<file path="src/rtl/vga_frame_reader.sv">
// ---------------------------------------------------------------------------
// vga_frame_reader
// Read-side master for the 80x60 one-bit whiteboard frame buffer. Generates
// 640x480@60 Hz VGA timing from the 50 MHz clock using a divide-by-2 pixel
// enable. It drives the buffer read coordinates (one cell = 8x8 screen pixels)
// and consumes the buffer's registered pixel bit one clk later. It outputs
// aligned 4-bit RGB and active-low syncs, with an optional red cursor cell.
//
// Ports:
//   clk           50 MHz system clock
//   reset_n       asynchronous active-low reset
//   pixel_black   buffer read data (1 = black), valid 1 clk after read_x/y
//   cursor_x/y    cursor cell column/row
//   cursor_enable paint the cursor cell red
//   read_x/y      buffer read coordinates (127/63 outside the visible area)
//   vga_r/g/b     4-bit colour
//   vga_hs/vs     active-low syncs
//   frame_start   one-clk pulse with the first output pixel of each frame
// ---------------------------------------------------------------------------
module vga_frame_reader #(
    parameter int H_VISIBLE  = 640,
    parameter int H_FRONT    = 16,
    parameter int H_SYNC     = 96,
    parameter int H_BACK     = 48,
    parameter int V_VISIBLE  = 480,
    parameter int V_FRONT    = 10,
    parameter int V_SYNC     = 2,
    parameter int V_BACK     = 33,
    parameter int CELL_SHIFT = 3
) (
    input  logic       clk,
    input  logic       reset_n,
    input  logic       pixel_black,
    input  logic [6:0] cursor_x,
    input  logic [5:0] cursor_y,
    input  logic       cursor_enable,
    output logic [6:0] read_x,
    output logic [5:0] read_y,
    output logic [3:0] vga_r,
    output logic [3:0] vga_g,
    output logic [3:0] vga_b,
    output logic       vga_hs,
    output logic       vga_vs,
    output logic       frame_start
);

    localparam logic [9:0] H_LAST     = 10'(H_VISIBLE + H_FRONT + H_SYNC + H_BACK - 1);
    localparam logic [9:0] V_LAST     = 10'(V_VISIBLE + V_FRONT + V_SYNC + V_BACK - 1);
    localparam logic [9:0] H_VIS      = 10'(H_VISIBLE);
    localparam logic [9:0] V_VIS      = 10'(V_VISIBLE);
    localparam logic [9:0] HS_START   = 10'(H_VISIBLE + H_FRONT);
    localparam logic [9:0] HS_END     = 10'(H_VISIBLE + H_FRONT + H_SYNC);
    localparam logic [9:0] VS_START   = 10'(V_VISIBLE + V_FRONT);
    localparam logic [9:0] VS_END     = 10'(V_VISIBLE + V_FRONT + V_SYNC);

    logic       pix_en_r;
    logic [9:0] h_count_r;
    logic [9:0] v_count_r;

    // stage A: coordinates and per-pixel attributes, registered every clk
    logic       vis_s, hs_s, vs_s, hit_s, first_s;
    logic [6:0] rx_s;
    logic [5:0] ry_s;
    logic [6:0] read_x_r;
    logic [5:0] read_y_r;
    logic       vis_a_r, hs_a_r, vs_a_r, hit_a_r, first_a_r;

    // one-clk delay so the attributes line up with the buffer's registered data
    logic       vis_d_r, hs_d_r, vs_d_r, hit_d_r, first_d_r;

    // stage B: output registers
    logic [11:0] rgb_s;
    logic [11:0] rgb_r;
    logic        hs_r, vs_r, frame_start_r;

    // Pixel enable and the horizontal/vertical raster counters.
    always_ff @(posedge clk or negedge reset_n) begin
        if (!reset_n) begin
            pix_en_r  <= 1'b0;
            h_count_r <= 10'd0;
            v_count_r <= 10'd0;
        end else begin
            pix_en_r <= ~pix_en_r;
            if (pix_en_r) begin
                if (h_count_r == H_LAST) begin
                    h_count_r <= 10'd0;
                    if (v_count_r == V_LAST) begin
                        v_count_r <= 10'd0;
                    end else begin
                        v_count_r <= v_count_r + 10'd1;
                    end
                end else begin
                    h_count_r <= h_count_r + 10'd1;
                end
            end else begin
                h_count_r <= h_count_r;
                v_count_r <= v_count_r;
            end
        end
    end

    // Decode of the current raster position into stage-A attributes.
    always_comb begin
        vis_s   = (h_count_r < H_VIS) && (v_count_r < V_VIS);
        hs_s    = ~((h_count_r >= HS_START) && (h_count_r < HS_END));
        vs_s    = ~((v_count_r >= VS_START) && (v_count_r < VS_END));
        first_s = (h_count_r == 10'd0) && (v_count_r == 10'd0);
        if (vis_s) begin
            rx_s = 7'(h_count_r >> CELL_SHIFT);
            ry_s = 6'(v_count_r >> CELL_SHIFT);
        end else begin
            rx_s = 7'd127;
            ry_s = 6'd63;
        end
        // out-of-range cursor values cannot equal a visible cell coordinate
        hit_s = cursor_enable && vis_s && (rx_s == cursor_x) && (ry_s == cursor_y);
    end

    // Stage-A registers plus the alignment delay, both updated every clk.
    always_ff @(posedge clk or negedge reset_n) begin
        if (!reset_n) begin
            read_x_r  <= 7'd127;
            read_y_r  <= 6'd63;
            vis_a_r   <= 1'b0;
            hs_a_r    <= 1'b1;
            vs_a_r    <= 1'b1;
            hit_a_r   <= 1'b0;
            first_a_r <= 1'b0;
            vis_d_r   <= 1'b0;
            hs_d_r    <= 1'b1;
            vs_d_r    <= 1'b1;
            hit_d_r   <= 1'b0;
            first_d_r <= 1'b0;
        end else begin
            read_x_r  <= rx_s;
            read_y_r  <= ry_s;
            vis_a_r   <= vis_s;
            hs_a_r    <= hs_s;
            vs_a_r    <= vs_s;
            hit_a_r   <= hit_s;
            first_a_r <= first_s;
            vis_d_r   <= vis_a_r;
            hs_d_r    <= hs_a_r;
            vs_d_r    <= vs_a_r;
            hit_d_r   <= hit_a_r;
            first_d_r <= first_a_r;
        end
    end

    // Colour selection: blanking, then cursor, then buffer data.
    always_comb begin
        rgb_s = 12'h000;
        if (!vis_d_r) begin
            rgb_s = 12'h000;
        end else if (hit_d_r) begin
            rgb_s = 12'hF00;
        end else if (pixel_black) begin
            rgb_s = 12'h000;
        end else begin
            rgb_s = 12'hFFF;
        end
    end

    // Stage-B output registers, loaded once per pixel period.
    always_ff @(posedge clk or negedge reset_n) begin
        if (!reset_n) begin
            rgb_r         <= 12'h000;
            hs_r          <= 1'b1;
            vs_r          <= 1'b1;
            frame_start_r <= 1'b0;
        end else if (pix_en_r) begin
            rgb_r         <= rgb_s;
            hs_r          <= hs_d_r;
            vs_r          <= vs_d_r;
            frame_start_r <= first_d_r;
        end else begin
            rgb_r         <= rgb_r;
            hs_r          <= hs_r;
            vs_r          <= vs_r;
            frame_start_r <= 1'b0;
        end
    end

    assign read_x      = read_x_r;
    assign read_y      = read_y_r;
    assign vga_r       = rgb_r[11:8];
    assign vga_g       = rgb_r[7:4];
    assign vga_b       = rgb_r[3:0];
    assign vga_hs      = hs_r;
    assign vga_vs      = vs_r;
    assign frame_start = frame_start_r;

endmodule
</file>
<file path="config.mk">
export PLATFORM = asap7
export DESIGN_NAME = vga_frame_reader
export DESIGN_NICKNAME = d
export VERILOG_FILES = /design/src/rtl/vga_frame_reader.sv
export SDC_FILE = /design/constraint.sdc
export NUM_CORES = 1
export LEC_CHECK = 0
export BUFFER_PORTS_ARGS = -buffer_cell BUFx4_ASAP7_75t_R
export CORE_MARGIN = 1
export CORE_UTILIZATION = 51
export CORNER = BC
export CTS_CLUSTER_SIZE = 20
export DETAILED_ROUTE_END_ITERATION = 12
export PLACE_DENSITY = 0.86
export SYNTH_ARGS = -nofsm -noshare
export SYNTH_HDL_FRONTEND = slang
export SYNTH_SLANG_ARGS = --single-unit
export TNS_END_PERCENT = 1
</file>
<file path="constraint.sdc">
# times in ps, capacitances in fF
create_clock -name clk -period 180 [get_ports clk]
set_input_delay 27 -clock clk [delete_from_list [all_inputs] [get_ports clk]]
set_output_delay 27 -clock clk [all_outputs]
set_load 2 [all_outputs]
</file>
==> summary.md, run 1 <==
| Metric | Value |
|---|---|
| Outcome | `complete, but fails checks` |
| Violated checks | `negative setup slack` |
| Dpl cells | `402` |
| Pleak | `~29 nW` |
| Number of global-route vias before repair | `2361` |
| First-pass GRT wire length | `1090 um` |
| Worst EP required | `209 ps` |
| Total Power | `about 0.00052 W` |
| Grt total ovfl | `0` |
| Routed via count | `2451` |
| Clk buf depth | `2` |
| Placed inst area | `between 40 and 50 um^2` |
| 1st-iter DRT viols | `33` |
| Nets | `374` |
| VDD IR max | `3.45 mV` |
| Largest net degree at the start of global routing | `50` |
| P&R area growth vs syn | `32.1%` |
| Post-detail-place hpwl | `507 um` |
| Worst EP arrival | `222 ps` |
| Root buf cell | `BUFx2` |
| Mean post-synth cell area | `0.155 um^2` |
| Yosys warning count | `1` |
| H-tree Lvls | `2` |
| DR vias/cell | `5.86` |
| # rows | `30` |
| Post-DRT Antenna Nets | `0` |
| Fin crit period | `193 ps` |
| Final worst slack | `-12.5 ps` |
| Worst-Margin Slew | `120 ps` |
| Top Ports | `45` |
| Top post-synthesis cells by count | `49 x DFFASRHQNx1, 42 x INVx1, 17 x NAND2x1` |
| Fraction of layout cells with a size suffix above 1 | `0.402` |
| Worst setup SP type | `flop` |
| Logic pwr share | `0.115` |
| Crit path capture type | `flop` |
| Mapped Area | `about 36 um^2` |
| DRC Markers | `0` |
| Max-slew violation count | `0` |
| Clk sink count | `49` |
| Slew HR | `0.624` |
| Hold Path Class | `primary input to async pin` |
| Clk pin slew, worst setup/hold paths | `31 ps` |
| Sw Pwr | `0.000161 W` |
| Area share of the largest cell type after synthesis | `0.516` |
| Register area share after synthesis | `0.516` |
| Area of the die | `108 um^2` |
| Horiz. Die Dim | `~10 um` |
| Internal | `0.000360 W` |
| Core region area | `between 60 and 70 um^2` |
| Die height | `10.4 um` |
| Worst Path Max Fanout | `3` |
| Top FF cell, synth | `DFFASRHQNx1` |
| Final Non-Filler Cells | `418` |
| 1st-pass router iterations | `3` |
| Top post-synthesis cells by area | `DFFASRHQNx1 52%, XOR2x2 6.2%, INVx1 5.1%` |
| ANT cells | `0` |
| Sequential Power Share | `0.497` |
| Port Buffer Count | `44` |
| Clock share of power | `0.388` |
| Final period util | `1.07` |
| Initial core utilization | `0.531` |
| Yosys top cell by area | `DFFASRHQNx1` |
| Max-cap violation count | `0` |
| Gate Count Post-Synth | `232` |
| CTS tree | `done` |
| Count leader, synth | `DFFASRHQNx1` |
| Final hold vios | `0` |
| Total CTS buffers | `5` |
| Net Sw Frac | `0.309` |
| Cell area after layout | `47.5 um^2` |
| Skew final | `4.46 ps` |
| Max Freq | `5190 MHz` |
| Crit path kind | `flop to flop` |
| Synth Register Bits | `49` |
| GP Congestion | `0.501` |
| Fillcell total | `~320` |
| Async SR Flop Fraction | `1.00` |
| Worst-Skew Late Latency | `42 ps` |
| Synth cell types | `35` |
| Final Setup Violations | `12` |
| Power Density | `11000 nW/um^2` |
| RSZ-0062 raised after global routing | `true` |
| WL/cell | `1.57 um` |
| DRT Wirelength | `655 um` |
| Tot GR Track Use | `0.0772` |
-- through the flow --
stage	setup WS, ps	util	TNS [ps]	hold WS (ps)
after CTS	-9.51	0.701	-52.6	9.40
after detailed placement	-7.95	0.677	-38.2	31.1
after floorplan	-15.3	-	-95.7	1.21
after global routing	-15.9	0.701	-118	6.09
final	-12.5	0.701	-76.6	3.04
after global placement	-4.63	0.677	-24.0	30.9
-- final timing paths --
check                      slack, ps                        to  cells after the start                      from
max                              -13  h_count_r[9]$_DFFE_PN0P_                      5  h_count_r[1]$_DFFE_PN0P_
min                                3  v_count_r[0]$_DFFE_PN0P_                      2                   reset_n
max reg2reg                      -13  h_count_r[9]$_DFFE_PN0P_                      5  h_count_r[1]$_DFFE_PN0P_
min reg2reg                       29       first_d_r$_DFF_PN0_                      1       first_a_r$_DFF_PN0_
max in group asynchronous        110       read_x[6]$_DFF_PN1_                      2                   reset_n
min in group clk                  12     rgb_r[10]$_DFFE_PN0P_                      3               pixel_black
-- repair_timing --
item	4_1_cts	5_1_grt
pin swaps	19	1
hold buffers	1	0
setup buffers	7	0
gates resized for setup	3	0
endpoints found under the setup margin	13	14
endpoints found under the hold margin	2	0
-- area by class of cell --
type,count,area [um^2],area share
Timing Repair Buffer,93,8.94,0.188
Inverter,42,1.84,0.0387
Clock buffer,7,0.612,0.0129
Tap cell,60,1.75,0.0368
Tie cell,49,2.14,0.0451
Clock inverter,1,0.0729,0.00153
Multi-Input combinational cell,117,13.6,0.286
Sequential cell,49,18.6,0.391
-- per-layer routing --
metal	global-route usage	wire length [um]	vias up
M7	0	0	-
M1	-	-	936
M4	0.0307	68	23
M3	0.167	351	168
M5	0.0188	18	0
M6	0	0	0
M2	0.157	217	1324
-- worst max-delay path, cell delays in order (launching register included) --
cell and delay, ps:
DFFASRHQNx1 48, OR5x2 47, OR3x1 29, OR4x1 31, INVx1 9, AO21x2 16
-- logic make-up after synthesis --
kind of cell | synth area share
DFF | 0.516
and+or+nand+nor | 0.197
other | 0.00122
AOI/OAI and AO/OA | 0.0859
buffers and inverters | 0.111
xor gates and xnor gates | 0.0891
-- sequential cells by signal (all words and copies together) (netlist names), 2 cells and up --
name	flops
h_count_r	10
read_x	7
read_y	6
rgb_r	2
v_count_r	10
-- power by group through the flow --
stage	registers [W]	logic, W	clock network (W)
floorplan	0.000268	0.0000288	0
global placement	0.000268	0.0000584	0
CTS	0.000259	0.0000596	0.000203
finish	0.000259	0.0000597	0.000202
detailed placement	0.000268	0.0000590	0
global route	0.000259	0.0000631	0.000212
-- cells in the final DEF, fill, tap and decap left out, types with 2 or more instances in the layout --
master / n
OA21x2: 4
NAND2x2: 3
OAI22x1: 2
AOI21x1: 3
BUFx2: 7
OA211x2: 2
OR3x1: 8
AO21x1: 4
NAND2x1: 17
NOR2x1: 4
XNOR2x2: 6
AND5x2: 2
BUFx6f: 3
OR2x2: 2
AND2x2: 2
XOR2x2: 14
BUFx4: 44
AND5x1: 5
TIEHIx1: 49
DFFASRHQNx1: 49
OAI21x1: 6
BUFx3: 45
AO32x1: 2
INVx1: 42
AND4x1: 4
OR4x1: 8
OR2x4: 2
AND3x1: 8
AO21x2: 2
No activity file was read; power rests on OpenSTA's default activity.
==> run 2, diff against run 1 <==
--- a/config.mk
+++ b/config.mk
@@ -5,13 +5,14 @@
 export SDC_FILE = /design/constraint.sdc
 export NUM_CORES = 1
 export LEC_CHECK = 0
+export ABC_AREA = 1
 export BUFFER_PORTS_ARGS = -buffer_cell BUFx4_ASAP7_75t_R
 export CORE_MARGIN = 1
-export CORE_UTILIZATION = 51
+export CORE_UTILIZATION = 52
 export CORNER = BC
 export CTS_CLUSTER_SIZE = 20
 export DETAILED_ROUTE_END_ITERATION = 12
-export PLACE_DENSITY = 0.86
+export PLACE_DENSITY = 0.87
 export SYNTH_ARGS = -nofsm -noshare
 export SYNTH_HDL_FRONTEND = slang
 export SYNTH_SLANG_ARGS = --single-unit
==> summary.md, run 2 <==
| Metric | Value |
|---|---|
| Outcome | `complete, but fails checks` |
| Violated checks | `negative setup slack` |
| Fin crit period | `194 ps (+1.76 ps)` |
| Clk sink count | `49 (unchanged)` |
| Cell area after layout | `52.3 um^2 (+10%)` |
| Skew final | `4.02 ps (-0.442 ps)` |
| Synth Register Bits | `49 (unchanged)` |
| Most frequent cells in the layout | `52 x BUFx3, 49 x DFFASRHQNx1, 49 x TIEHIx1, 48 x INVx1, 44 x BUFx4` |
| 1st-iter DRT viols | `72 (+120%)` |
| Area of the die | `114 um^2 (+5.2%)` |
| Fraction of layout cells with a size suffix above 1 | `0.382 (-0.0205)` |
| CTS tree | `done` |
| Gate Count Post-Synth | `267 (+15%)` |
| ANT cells | `0 (unchanged)` |
| Post-DRT Antenna Nets | `0 (unchanged)` |
| Post-Place Setup Slack | `-14.6 ps (-6.65 ps)` |
| Horiz. Die Dim | `10.7 um (+2.6%)` |
| Finished Core Util | `0.728 (+0.0269)` |
| Max-cap violation count | `0 (unchanged)` |
| Yosys warning count | `1 (unchanged)` |
| H-tree Lvls | `2 (unchanged)` |
| Count leader, synth | `DFFASRHQNx1` |
| Hold slack final | `3.32 ps (+0.284 ps)` |
| Die height | `10.7 um (+2.6%)` |
| Largest net degree at the start of global routing | `50 (unchanged)` |
| Max-slew violation count | `0 (unchanged)` |
| Worst Reg2Reg Path Length in Cells | `9 (+4)` |
| Multi-input logic area | `16.7 um^2 (+23%)` |
| Area share of the largest cell type after synthesis | `0.476 (-0.0405)` |
| Tot GR Track Use | `0.0857 (+0.00854)` |
| Worst-Skew Late Latency | `43 ps (about the same)` |
| Port Buffer Count | `44 (unchanged)` |
| Placed inst area | `50.8 um^2 (+11%)` |
| Reg2reg end | `hit_a_r$_DFF_PN0_` |
| Nets | `422 (+13%)` |
| Dpl cells | `456 (+13%)` |
| Pleak | `32.3 nW (+12%)` |
| Crit path kind | `flop to flop` |
| Final Setup Violations | `12 (unchanged)` |
| Worst setup SP type | `flop` |
| 1st-pass router iterations | `4 (+1)` |
| WL/cell | `1.57 um (+0.23%)` |
| Register area share after synthesis | `0.476 (-0.0405)` |
| Top FF cell, synth | `DFFASRHQNx1` |
| Grt total ovfl | `0 (unchanged)` |
| Total CTS buffers | `5 (unchanged)` |
| Initial core utilization | `0.543 (+0.0126)` |
| P&R area growth vs syn | `34.0%` |
| Mapped Area | `39.0 um^2 (+8.5%)` |
| Routed via count | `2657 (+8.4%)` |
| RSZ-0062 raised after global routing | `true` |
| DRT Wirelength | `735 um (+12%)` |
| Yosys top cell by area | `DFFASRHQNx1` |
| FF+latch area | `18.6 um^2 (unchanged)` |
| Final Non-Filler Cells | `468 (+12%)` |
| First-pass GRT wire length | `1250 um (+15%)` |
| Root buf cell | `BUFx2` |
| Crit path to | `hit_a_r$_DFF_PN0_` |
| VDD IR max | `3.92 mV (+13%)` |
| Power Density | `10500 nW/um^2 (-4.2%)` |
| Worst EP required | `209 ps (about the same)` |
| Fillcell total | `307 (-5.0%)` |
| Worst EP arrival | `223 ps (+2 ps)` |
| DR vias/cell | `5.68 (-3.2%)` |
| Number of global-route vias before repair | `2716 (+15%)` |
| Top Ports | `45 (unchanged)` |
| Slew HR | `0.688 (+0.0638)` |
| Reg-to-reg slack, setup | `-14 ps (-2 ps)` |
| Final worst slack | `-14.3 ps (-1.76 ps)` |
| Worst Setup SP | `h_count_r[9]$_DFFE_PN0P_` |
| Hold Crit Depth | `3` |
| Final period util | `1.08 (+0.00978)` |
| GP Congestion | `0.572 (+14%)` |
| # rows | `31 (+3.3%)` |
| Worst-Margin Slew | `99.8 ps (-20.4 ps)` |
| Clk pin slew, worst setup/hold paths | `34 ps (+3 ps)` |
| Worst r2r src | `h_count_r[9]$_DFFE_PN0P_` |
| Clk buf depth | `2 (unchanged)` |
| Final hold vios | `0 (unchanged)` |
| Post-detail-place hpwl | `582 um (+15%)` |
| Commonest non-fill, non-tap cell in the layout | `BUFx3` |
| Synth cell types | `32 (-8.6%)` |
| Top post-synthesis cells by area | `DFFASRHQNx1 48%, NAND2x1 6.3%, INVx1 5.4%` |
| Mean post-synth cell area | `0.146 um^2 (-5.7%)` |
| Top post-synthesis cells by count | `49 x DFFASRHQNx1, 48 x INVx1, 28 x NAND2x1` |
| Core region area | `71.9 um^2 (+6.0%)` |
| DRC Markers | `0 (unchanged)` |
| Worst Path Max Fanout | `7 (+4)` |
| Async SR Flop Fraction | `1.00 (unchanged)` |
| Hold Path Class | `primary input to flop` |
| Crit path capture type | `flop` |
| Max Freq | `5150 MHz (-0.91%)` |
[run 2: changes by cell type in the layout (fill, tap and decap cells not counted), moves of 4 or more]
cell     delta
NOR2x2      +5
OR3x1       -6
AOI21x1     +6
OR4x1       -6
NOR2x1     +16
INVx1       +6
BUFx3       +7
XNOR2x2     -6
NAND3x1     +8
NAND2x1    +10
AND5x1      -4
[run 2: final cells by class]
class | instances | area share
sequential | 49 | 0.355
multi-input combinational | 144 | 0.319
timing repair buffer | 102 | 0.188
inverter | 54 | 0.0477
tie | 49 | 0.0410
tap | 62 | 0.0346
clock buffer | 6 | 0.0114
clock inverter | 2 | 0.00362
[run 2: timing repair]
item	in CTS	in global routing
setup buffers	2	1
hold buffers	1	0
endpoints found under the setup margin	12	13
hold endpoints to repair	14	0
resized for setup	3	1
pin swaps	5	2
[run 2: worst max-delay path, cell delays in order (launching register included)]
cell         delay, ps
DFFASRHQNx1         61
INVx3               14
AOI21x1             10
NAND2x1             13
NOR2x2              11
BUFx6f              17
NAND2x2             10
NOR2x1               8
OR3x1               23
NOR3x1              11
[run 2: metrics by stage]
stage                     TNS [ps]  power (W)
after floorplan              -92.7   0.000300
after global placement       -21.4   0.000330
after detailed placement     -35.1   0.000330
after CTS                    -82.0   0.000551
after global routing          -175   0.000568
final                        -90.5   0.000550
[run 2: layer usage]
metal  vias up  GRT usage  part of all wire  wire length (um)
M1        1041          -                 -                 -
M2        1452      0.183              0.33               242
M3         139      0.188              0.54               397
M4          25     0.0195             0.094                69
M5           0     0.0251             0.035                26
M6           0          0                 0                 0
M7           -          0                 0                 0
[run 2: kinds of logic (layout without fill, tap and decap cells)]
kind of cell / count (synthesis) / count (layout) / share of synthesized area
AND/OR/NAND/NOR: 95 / 95 / 0.252
buffers and inverters: 73 / 164 / 0.111
AO/OA/AOI/OAI: 35 / 35 / 0.102
other: 1 / 49 / 0.00112
flip-flops: 49 / 49 / 0.476
XOR/XNOR: 14 / 14 / 0.0579
[run 2: worst min-delay path by stage]
stage / end / start
after floorplan: hs_a_r$_DFF_PN1_ / reset_n
after global placement: vs_d_r$_DFF_PN1_ / vs_a_r$_DFF_PN1_
after detailed placement: vs_d_r$_DFF_PN1_ / vs_a_r$_DFF_PN1_
after CTS: rgb_r[10]$_DFFE_PN0P_ / pixel_black
after global routing: rgb_r[10]$_DFFE_PN0P_ / pixel_black
final: rgb_r[10]$_DFFE_PN0P_ / pixel_black
[run 2: where the power goes]
part           internal (W)  switching (W)
clock network     0.0000853       0.000142
registers          0.000259    0.000000259
logic             0.0000274      0.0000357
total              0.000372       0.000178
